[src/rtl/qint_sched.sv]
// qint_sched: shares one QBUS interrupt slot among NSRC internal sources.
// Level then round-robin arbitration, IAKI/IAKO chain, DIN/RPLY vector cycle.
module qint_sched #(
    parameter int NSRC  = 4,
    parameter int VEC_W = 9
) (
    input  logic                  clk,
    input  logic                  reset_n,
    input  logic [NSRC-1:0]       src_req,
    input  logic [NSRC-1:0]       src_clr,
    input  logic [2*NSRC-1:0]     src_level,
    input  logic [VEC_W*NSRC-1:0] src_vector,
    output logic [NSRC-1:0]       src_ack,
    input  logic                  RINIT,
    input  logic                  RDIN,
    input  logic [4:7]            RIRQ,
    input  logic                  RIAKI,
    output logic [4:7]            TIRQ,
    output logic                  TIAKO,
    output logic                  TRPLY,
    output logic [VEC_W-1:0]      vector_out,
    output logic                  vector_en
);

    localparam int IW = (NSRC > 1) ? $clog2(NSRC) : 1;

    typedef enum logic [2:0] {
        S_IDLE,
        S_ARMED,
        S_VECTOR,
        S_REPLY,
        S_WAIT
    } state_t;

    state_t           r_state;
    logic [NSRC-1:0]  r_pend;
    logic [NSRC-1:0]  r_ack;
    logic             r_rdin_q;
    logic             r_trply;
    logic             r_ven;
    logic [IW-1:0]    r_rr;
    logic [IW-1:0]    r_grant;
    logic [VEC_W-1:0] r_vec;
    logic [4:7]       r_tirq;

    logic             w_clr;
    logic             w_rise;
    logic             w_fall;
    logic             w_any;
    logic             w_found;
    logic             w_blk;
    logic             w_excl;
    logic [1:0]       w_maxlvl;
    logic [1:0]       w_winlvl;
    logic [IW-1:0]    w_win;
    logic [4:7]       w_tirq;

    function automatic int rot(input logic [IW-1:0] base, input int k);
        return (int'(base) + k) % NSRC;
    endfunction

    assign w_clr  = ~reset_n | RINIT;
    assign w_rise = RDIN & ~r_rdin_q;
    assign w_fall = ~RDIN & r_rdin_q;
    assign w_excl = (r_state == S_VECTOR) || (r_state == S_REPLY) ||
                    (r_state == S_WAIT);

    // highest level present among pending sources
    always_comb begin
        w_any    = 1'b0;
        w_maxlvl = 2'd0;
        for (int i = 0; i < NSRC; i++) begin
            if (r_pend[i]) begin
                w_any = 1'b1;
                if (src_level[2*i +: 2] > w_maxlvl)
                    w_maxlvl = src_level[2*i +: 2];
            end
        end
    end

    // first source at that level, scanning upward from the rr pointer
    always_comb begin
        w_found = 1'b0;
        w_win   = '0;
        for (int k = 0; k < NSRC; k++) begin
            if (!w_found && r_pend[rot(r_rr, k)] &&
                src_level[2*rot(r_rr, k) +: 2] == w_maxlvl) begin
                w_found = 1'b1;
                w_win   = IW'(rot(r_rr, k));
            end
        end
    end

    // winner loses to any external request strictly above its level
    always_comb begin
        w_winlvl = src_level[2*int'(w_win) +: 2];
        unique case (w_winlvl)
            2'd0:    w_blk = RIRQ[5] | RIRQ[6];
            2'd1:    w_blk = RIRQ[6];
            2'd2:    w_blk = RIRQ[7];
            default: w_blk = 1'b0;
        endcase
    end

    // IRQ lines requested by pending sources, minus the one being serviced
    always_comb begin
        w_tirq = '0;
        for (int i = 0; i < NSRC; i++) begin
            if (r_pend[i] && !(w_excl && r_grant == IW'(i))) begin
                w_tirq[4] = 1'b1;
                case (src_level[2*i +: 2])
                    2'd1: w_tirq[5] = 1'b1;
                    2'd2: w_tirq[6] = 1'b1;
                    2'd3: begin
                        w_tirq[6] = 1'b1;
                        w_tirq[7] = 1'b1;
                    end
                    default: ;
                endcase
            end
        end
    end

    // DIN edge history; bus init deliberately leaves it alone
    always_ff @(posedge clk) begin
        if (!reset_n) r_rdin_q <= 1'b0;
        else          r_rdin_q <= RDIN;
    end

    // pending latches: clears beat a same-cycle request
    always_ff @(posedge clk) begin
        if (w_clr) r_pend <= '0;
        else       r_pend <= (r_pend | src_req) & ~src_clr & ~r_ack;
    end

    // registered IRQ drive
    always_ff @(posedge clk) begin
        if (w_clr) r_tirq <= '0;
        else       r_tirq <= w_tirq;
    end

    // grant / vector handshake sequencer with registered outputs
    always_ff @(posedge clk) begin
        if (w_clr) begin
            r_state <= S_IDLE;
            r_trply <= 1'b0;
            r_ven   <= 1'b0;
            r_ack   <= '0;
            r_rr    <= '0;
            r_grant <= '0;
            r_vec   <= '0;
        end else begin
            r_ack <= '0;
            case (r_state)
                S_IDLE: begin
                    if (w_rise && w_any && !w_blk) begin
                        r_grant <= w_win;
                        r_vec   <= src_vector[VEC_W*int'(w_win) +: VEC_W];
                        r_state <= S_ARMED;
                    end
                end
                S_ARMED: begin
                    if (RIAKI) begin
                        r_ven   <= 1'b1;
                        r_state <= S_VECTOR;
                    end else if (w_fall) begin
                        r_state <= S_IDLE;
                    end
                end
                S_VECTOR: begin
                    r_trply <= 1'b1;
                    r_state <= S_REPLY;
                end
                S_REPLY: begin
                    if (w_fall) begin
                        r_trply <= 1'b0;
                        r_ven   <= 1'b0;
                        r_ack   <= NSRC'(1) << r_grant;
                        r_state <= S_WAIT;
                    end
                end
                S_WAIT: begin
                    r_rr    <= (r_grant == IW'(NSRC-1)) ? '0 : r_grant + 1'b1;
                    r_state <= S_IDLE;
                end
                default: r_state <= S_IDLE;
            endcase
        end
    end

    assign TIAKO      = RIAKI & (r_state == S_IDLE);
    assign TIRQ       = r_tirq;
    assign TRPLY      = r_trply;
    assign vector_en  = r_ven;
    assign vector_out = r_vec;
    assign src_ack    = r_ack;

endmodule

[config.mk]
export PLATFORM = asap7
export DESIGN_NAME = qint_sched
export DESIGN_NICKNAME = d
export VERILOG_FILES = /design/src/rtl/qint_sched.sv
export SDC_FILE = /design/constraint.sdc
export NUM_CORES = 1
export LEC_CHECK = 0
export ABC_AREA = 1
export BUFFER_PORTS_ARGS = -buffer_cell BUFx2_ASAP7_75t_R
export CAP_MARGIN = 15
export CELL_PAD_IN_SITES_DETAIL_PLACEMENT = 1
export CELL_PAD_IN_SITES_GLOBAL_PLACEMENT = 2
export CORE_MARGIN = 2.5
export CORE_UTILIZATION = 34
export CORNER = BC
export DETAILED_ROUTE_END_ITERATION = 7
export PLACE_DENSITY_LB_ADDON = 0.1
export SYNTH_ARGS = -nofsm -noshare
export SYNTH_HDL_FRONTEND = slang
export SYNTH_SLANG_ARGS = --single-unit
[constraint.sdc]
# times in ps, capacitances in fF
create_clock -name clk -period 510 [get_ports clk]
set_clock_uncertainty 20 [all_clocks]
set_input_delay 102 -clock clk [delete_from_list [all_inputs] [get_ports clk]]
set_output_delay 102 -clock clk [all_outputs]
set_load 1 [all_outputs]
### After elaboration in Yosys (flattened, before gate mapping)

Cells that the tools add are included.

| word-level totals | value |
|---|---|
| bits in registers | 31 |
| bits in latches | 0 |
| memory bits (writable) | 0 |
| memory bits (read-only) | 0 |
| input bits | 61 |
| output and inout port bits | 20 |
| word-level logic and storage cells | 178 |
| memories kept | 0 |

| cells by class | value |
|---|---|
| add/sub/neg operators | 4 |
| $mul | 1 |
| div/mod/pow operators | 0 |
| order comparisons | 8 |
| equal/unequal tests | 29 |
| shifts and indexed selects | 7 |
| mux-type cells | 57 |
| bitwise operators | 18 |
| reduce and logical (&&, ||, !) cells | 44 |

Operators with widths:

| cell | number |
|---|---|
| variable part select 8 x 4 -> 2 bit | 5 |
| variable part select 36 x 7 -> 9 bit | 1 |
| two-way mux 1 bit | 28 |
| two-way mux 2 bit | 13 |
| == test 2 bit, second input constant | 11 |
| logical AND 1 bit | 17 |
| two-way mux 4 bit | 4 |
| OR reduction 2 bit | 7 |
| == test 2 x 1 -> 1 bit, second input constant | 6 |
| < comparator 3 x 4 -> 1 bit, second input constant | 3 |
| two-way mux 3 bit | 4 |
| case mux 3 bit (4 select lines) | 1 |
| bitwise AND 4 bit | 2 |
| binary-select mux 1 bit (select 2 bit) | 4 |
| == test 2 bit | 4 |
| logical NOT 1 bit | 8 |
| inverter 4 bit | 2 |
| == test 3 x 2 -> 1 bit, second input constant | 2 |
| greater-than comparator 2 bit | 3 |
| multiplier 4 x 2 -> 6 bit, first input constant | 1 |
| != test 2 bit, second input constant | 3 |
| AND reduction 3 bit | 2 |
| inverter 1 bit | 5 |
| adder 2 x 1 -> 2 bit, second input constant | 2 |
| 19 further kinds | 30 |

### Longest topological paths before layout

Gate-level depths: netlist of run 1.

| logic depth | value |
|---|---|
| depth in word-level cells | 34 |
| depth in mapped cells | 22 |
| depth with buffers taken out | 20 |

### Least setup slack after synthesis of run 1

OpenSTA, ideal clock, no wires.

| timing path | value |
|---|---|
| path kind | input port to flip-flop |
| start | in src_level[1] |
| end | reg r_grant[0] |
| library setup time | 13.9 ps |
| data arrival time | 391.3 ps |
| data required time | 476.1 ps |
| slack | 84.8 ps |
| cell stages on the path | 21 |
| path buffers | 3 |
| cell sequence | BUFx3 > INVx1 > NOR2x1 > OAI21x1 > NAND2x1 > OAI21x1 > AOI21x1 > OAI21x1 > NAND2x1 > NOR2x1 > NAND2x1 > INVx1 > NOR2x2 > BUFx3 > OAI21x1 > NAND2x1 > NOR2x1 > AOI21x1 > BUFx6f > NAND3x1 > AOI21x1 |

| on the way | value |
|---|---|
| longest elaborated chain between the ends | 33 |
| elaborated cells on any way between the ends | 45 |
| classes of those cells | order compare (4); eq/ne (6); shift (5); mux (16); reduce/logical (14) |

Ends and longest elaborated chain:

| element | RTL line | RTL |
|---|---|---|
| start, declared | 11 | `input logic [2*NSRC-1:0] src_level,` |
| greater-than comparator 2 x 1 -> 1 bit | 75 | `if (src_level[2*i +: 2] > w_maxlvl)` |
| two-way mux 2 bit | 75 |  |
| two-way mux 2 bit | 73 | `if (r_pend[i]) begin` |
| greater-than comparator 2 bit | 75 |  |
| two-way mux 2 bit | 75 |  |
| two-way mux 2 bit | 73 |  |
| greater-than comparator 2 bit | 75 |  |
| two-way mux 2 bit | 75 |  |
| (+16 left out) | - |  |
| logical AND 1 bit (2 in series) | 86 | `if (!w_found && r_pend[rot(r_rr, k)] &&` |
| two-way mux 2 bit | 86 |  |
| variable part select 8 x 4 -> 2 bit | 96 | `w_winlvl = src_level[2*int'(w_win) +: 2];` |
| == test 2 bit, or another cell as far along | 97 | `unique case (w_winlvl)` |
| case mux 1 bit (3 select lines) | 97 |  |
| logical NOT 1 bit | 156 | `if (w_rise && w_any && !w_blk) begin` |
| logical AND 1 bit | 156 |  |
| AND reduction 2 bit (no line) | - |  |
| end signal, assigned | 157 | `r_grant <= w_win;` |
| end, declared | 42 | `logic [IW-1:0] r_grant;` |

Parallel ways exist; a longest one is shown, timed or not.
A chain may end at the register's enable or synchronous reset.

### Worst setup path in the final report of run 1

| timing path | value |
|---|---|
| start | reg r_rr[0] |
| end | reg r_vec[3], in the netlist vector_out[3] |

| on the way | value |
|---|---|
| longest elaborated chain between the ends | 22 |
| elaborated cells on any way between the ends | 55 |
| classes of those cells | add/sub (3); mul (1); eq/ne (6); shift (6); mux (19); bitwise (3); reduce/logical (17) |

Ends and longest elaborated chain:

| element | RTL line | RTL |
|---|---|---|
| start, declared | 41 | `logic [IW-1:0] r_rr;` |
| start signal, assigned | 183 | `r_rr <= (r_grant == IW'(NSRC-1)) ? '0 : r_grant + 1'b1;` |
| branches (longest 15 deep; another with adder 2 x 1 -> 2 bit) | - |  |
| two-way mux 2 bit * | 86 |  |
| branches (longest 6 deep; another with multiplier 4 x 2 -> 6 bit) | - |  |
| end signal, assigned | 158 | `r_vec <= src_vector[VEC_W*int'(w_win) +: VEC_W];` |
| end, declared | 43 | `logic [VEC_W-1:0] r_vec;` |

Every way passes the cells marked *. The select of a mux whose other input is x is not followed.

==> results.cfg, run 1 <==
[clocking]
h-tree-depth = 2
cts_hold_buf = 0
cts_resized = 0
cts-root-buf = BUFx4
cts_inserted_buffers = 5
cts.clk_slew.worst_paths_ps = 16
clk_latency_ps = 41
cts_tree = built
cts_sinks = 31
cts_buffer_depth = 2
cts_setup_buffers = 0

[logic_synthesis]
syn_inst = 428
synthTopCellsByArea = DFFHQNx1 (19%), OAI21x1 (12%), AOI21x1 (9.8%)
netlist_area_sq_um = 46.5
synth.distinct_cells = 31
seq_area_frac_synth_pct = 19.5
synth_nets = 489
synth_warnings = 1
synth_top_cell_area_share_pct = 19.5
syn_avg_cell_area_sq_um = 0.109
synth_top_area_cell = DFFHQNx1
yosys_register_bits = 31

[critical_path]
reg2reg_slack_ps = 54
path_delay_family = compound AO/OA/AOI/OAI gates
cp.arrival_ps = 465
reg2reg_depth = 15
slowest_delay_ps = 80
r2r-end = vector_out[3]$_SDFFE_PP0P_
slowest_stage = DFFHQNx1
worstSetupPathType = reg2reg
reg2reg_from = r_rr[0]$_SDFFE_PP0P_
end_kind = register
critPathRequiredTime_ps = 519
critPathLaunchType = register
path_cells = INVx1 -> AO21x1 -> NAND2x1 -> OAI21x1 -> INVx1 -> AOI21x1 -> NOR2x2 -> NAND3x1 -> NAND3x1 -> OAI21x1 -> NAND2x2 -> OAI21x1 -> AOI21x1 -> NAND3x1 -> AOI21x1
crit_buf_inv = 2
crit_fanout = 16

[floorplan]
die_area_sq_um = 279
die_y_um = 16.7
initial_core_util_pct = 35.3
rows = 42
die_w_um = 16.7
io_pins = 81
core_area_sq_um = 132

[final_layout]
fillCellCount = 927
regArea_sq_um = 9.04
drive_above_1_share_pct = 30.3
final_common_cell = BUFx2
nets = 562
syn2layout_area_growth_pct = 16.9
layout_common_cells = BUFx2 (79), INVx1 (67), OAI21x1 (46)
n_antenna_cell = 0
multi_input_area_sq_um = 32.2

[place]
gp_congestion = 0.558
io_buffers = 79
hpwl_mm = 1.08

[hold_path]
holdCritPathClass = reg2reg
hold_depth = 3
whs_endpoint = vector_out[3]$_SDFFE_PP0P_
hold_start = vector_out[3]$_SDFFE_PP0P_

[detailed_routing]
totalWireLength_mm = 1.27
drt_iter0_markers = 71
drc = 0
wl_per_cell_um = 2.16
vias_per_cell = 6.31
ant_nets = 0
dr.pass1.iters = 3
num_vias = 3700

[power_and_ir_drop]
power_density_nw_per_um2 = 4430
totalPowerFinal_uw = 241
leakage_nw = 34.4
ir_worst_vdd_v = 0.00120

[timing]
finalSetupViolCount = 0
fin_crit_sh_pct = 89.4
finalMaxSlewViolations = 0
fmax_mhz = 2190
rsz0062_at_grt = false
relSlewSlack_pct = 61.9
timing.final.hold_violations = 0
setup_tns_ps = 0
tightest_slew_ps = 122
min_period_ps = 456

[global_routing]
grt_pass1_vias = 3693
use_m2_pct = 12.1
top_usage_layer = M2
grt.m3_usage_pct = 9.84
groute.usage.overall_pct = 5.49
grt_use_m4_pct = 2.50
grt_max_degree = 21
grt-ovfl-total = 0
grt_pass1_wl_mm = 1.97

[run]
max_cap_viol_count = 0

[outcome]
outcome = finished, final reports clean
==> where the power goes <==
group          leakage, nW  total [mW]  internal (mW)  switching [mW]
clock                0.745      0.0753         0.0423          0.0330
combinational         28.5      0.0710         0.0306          0.0404
sequential            5.10      0.0943         0.0930         0.00124
total                 34.4       0.241          0.166          0.0747
==> logic make-up after synthesis <==
family | after synthesis | share of synthesized area (%)
simple gates | 151 | 32.3
buf+inv | 93 | 11.3
flops | 31 | 19.5
compound gates | 152 | 36.6
xor+xnor | 1 | 0.345
==> worst register-to-register path, stage delays in order, from the launching register on <==
cell      delay (ps)
DFFHQNx1          80
INVx1             46
AO21x1            33
NAND2x1           12
OAI21x1           19
INVx1             13
AOI21x1           15
NOR2x2            14
NAND3x1           13
NAND3x1           39
OAI21x1           28
NAND2x2           21
OAI21x1           11
AOI21x1           52
NAND3x1           17
AOI21x1           11
==> layer usage <==
metal  vias to the layer above  part of all wire [%]  wire length (um)
M7                           -                     0                 0
M5                           0                   5.6                71
M4                          46                   9.6               121
M3                         142                    42               538
M1                        1555                     -                 -
M6                           0                     0                 0
M2                        1957                    42               535
==> cell usage after synthesis (all sizes together) <==
cell type   n
INV        73
XOR2        1
AND4        1
NOR2       47
BUF        20
AND2       16
AO21       30
AOI211      3
NAND3      15
AO32        2
OR4         2
OAI21      46
OA21       15
OR2         3
AND3       20
AO22        9
OA211       6
AO221       2
DFFHQN     31
NAND2      47
AOI21      39
==> layout make-up <==
cell class / instances / share of cell area [%]
tap: 84 / 4.51
sequential: 31 / 16.6
timing repair buffer: 86 / 11.7
clock buffer: 7 / 1.58
inverter: 73 / 6.17
multi-input combinational: 304 / 59.2
clock inverter: 1 / 0.134
==> metrics by stage <==
stage	cell area (sq um)	worst slack, ps	utilization, %	hold WS [ps]	cells
final	54.3	53.9	41.3	23.9	586
after global routing	54.3	28.9	41.3	25.4	586
after CTS	54.3	52.5	41.3	24.1	586
after detailed placement	53.4	8.73	40.6	23.8	578
after global placement	53.4	14.7	40.6	23.4	578
after floorplan	46.5	84.8	-	24.5	428
==> how the worst max path moves through the flow <==
| stage | from | end | cells past startpoint |
|---|---|---|---|
| CTS | r_rr[0]$_SDFFE_PP0P_ | vector_out[5]$_SDFFE_PP0P_ | 15 |
| floorplan | src_level[1] | r_grant[0]$_SDFFE_PP0P_ | 21 |
| global route | r_rr[0]$_SDFFE_PP0P_ | vector_out[5]$_SDFFE_PP0P_ | 15 |
| detailed placement | src_level[3] | vector_out[3]$_SDFFE_PP0P_ | 19 |
| finish | r_rr[0]$_SDFFE_PP0P_ | vector_out[3]$_SDFFE_PP0P_ | 15 |
| global placement | src_level[3] | vector_out[5]$_SDFFE_PP0P_ | 19 |
==> registers in the layout (all words and copies together) (netlist names) <==
signal,flops
src_ack,4
vector_out,9
r_pend,4
r_state,3
r_rr,2
vector_en,1
r_rdin_q,1
TRPLY,1
r_grant,2
TIRQ,4
Power figures use the tool's default switching activity.
==> run 2, diff against run 1 <==
Settings changed: REMOVE_ABC_BUFFERS set to 1.
==> results.cfg, run 2 (synthesis gave the netlist of run 1 again) <==
[outcome]
outcome = finished, final reports clean

[power_and_ir_drop]
sw_frac_of_total_pct = 26.7
internal_power_uw = 212
combinationalPowerShare_pct = 24.5
leakage_nw = 35.0
ir_worst_vdd_v = 0.00276
power_density_nw_per_um2 = 5260
p_seq_share_pct = 32.6
clkPwrFrac_pct = 43.0
power_switching_uw = 77.2

[detailed_routing]
vias_per_cell = 6.43
num_vias = 3762
drt_iter0_markers = 83
drc = 0
wl_per_cell_um = 2.10
dr.pass1.iters = 3
totalWireLength_mm = 1.23
ant_nets = 0

[global_routing]
grt_max_degree = 21
grt-ovfl-total = 0
grt_use_m4_pct = 1.85
grt.m3_usage_pct = 9.54
use_m2_pct = 11.9
grt_pass1_vias = 3800
top_usage_layer = M2
groute.usage.overall_pct = 5.41
grt_pass1_wl_mm = 1.95

[clocking]
cts_resized = 0
cts_setup_buffers = 0
cts_buffer_depth = 2
cts_sinks = 31
cts_hold_buf = 0
h-tree-depth = 2
cts.clk_slew.worst_paths_ps = 16
clk_latency_ps = 41
cts-root-buf = BUFx4
cts_inserted_buffers = 5
cts_tree = built

[timing]
holdWs_ps = 23.5
fmax_mhz = 2240
timing.final.hold_violations = 0
setup_tns_ps = 0
fin_crit_sh_pct = 87.7
tightest_slew_ps = 118
finalMaxSlewViolations = 0
finalWorstSetupSlack_ps = 62.6
min_period_ps = 447
relSlewSlack_pct = 63.0
rsz0062_at_grt = false
finalSetupViolCount = 0

[place]
place_ws_ps = 17.1
gp_congestion = 0.557
io_buffers = 79
hpwl_mm = 1.05

[critical_path]
end_kind = register
crit_fanout = 11
reg2reg_slack_ps = 70
cp.arrival_ps = 455
critPathLaunchType = primary input
cp-endpoint = vector_out[2]$_SDFFE_PP0P_
r2r-end = vector_out[2]$_SDFFE_PP0P_
worstSetupPathType = in2reg
reg2reg_depth = 18
reg2reg_from = r_rr[1]$_SDFFE_PP0P_
critPathRequiredTime_ps = 518
startpoint = src_level[3]

[hold_path]
holdCritPathClass = reg2reg

[floorplan]
rows = 42
io_pins = 81
die_area_sq_um = 279
die_y_um = 16.7
die_w_um = 16.7
core_area_sq_um = 132
initial_core_util_pct = 35.3

[final_layout]
postLayoutCoreUtil_pct = 41.7
layout_common_cells = BUFx2 (79), INVx1 (67), OAI21x1 (46)
drive_above_1_share_pct = 30.1
final_common_cell = BUFx2
largest_reg_flops = 9
n_antenna_cell = 0
nets = 561
syn2layout_area_growth_pct = 18.2

[run]
max_cap_viol_count = 0
-- run 2: critical path, stage by stage --
cell     delay [ps]
BUFx2            20
INVx1            25
NOR2x1           22
OAI21x1          10
NAND2x1          12
OAI21x1          13
AOI21x1          22
OAI21x1          17
NAND2x1          15
NOR2x1           14
NAND2x1          14
INVx1            12
NOR2x2           19
OAI21x1          23
NAND2x2          20
OAI21x1          10
AOI21x1          50
NAND3x1          13
AOI21x1          11
-- run 2: how the worst min path moves through the flow --
stage | start | cells after the start | endpoint
after global routing | vector_out[2]$_SDFFE_PP0P_ | 3 | vector_out[2]$_SDFFE_PP0P_
final | vector_out[1]$_SDFFE_PP0P_ | 3 | vector_out[1]$_SDFFE_PP0P_
after floorplan | vector_out[0]$_SDFFE_PP0P_ | 3 | vector_out[0]$_SDFFE_PP0P_
after detailed placement | vector_out[0]$_SDFFE_PP0P_ | 3 | vector_out[0]$_SDFFE_PP0P_
after CTS | vector_out[2]$_SDFFE_PP0P_ | 3 | vector_out[2]$_SDFFE_PP0P_
after global placement | vector_out[1]$_SDFFE_PP0P_ | 3 | vector_out[1]$_SDFFE_PP0P_
-- run 2: per-stage QoR --
step                std cells  total power, mW  area [sq um]
floorplan                 408            0.148          44.6
global placement          577            0.169          53.3
detailed placement        577            0.169          53.3
CTS                       585            0.292          54.9
global route              585            0.298          54.9
finish                    585            0.289          54.9
-- run 2: cell type report --
cell class | count | area, sq um
inverters | 73 | 3.35
multi-input cells | 304 | 32.2
well taps | 84 | 2.45
flip-flops and latches | 31 | 9.04
clock buffers | 8 | 1.62
repair buffers | 85 | 6.28
fillers | 940 | 76.7
-- run 2: power by group through the flow --
stage                     registers, mW  logic [mW]  clock network (mW)
after floorplan                  0.0972      0.0509                   0
after global placement           0.0975      0.0711                   0
after detailed placement         0.0975      0.0715                   0
after CTS                        0.0942      0.0716               0.126
after global routing             0.0942      0.0749               0.129
final                            0.0942      0.0708               0.124
-- run 2: metal layers --
metal  vias up  routed length [um]
M7           -                   0
M6           0                   0
M5           4                 122
M4          80                  83
M3         132                 518
M2        1993                 504
M1        1553                   -
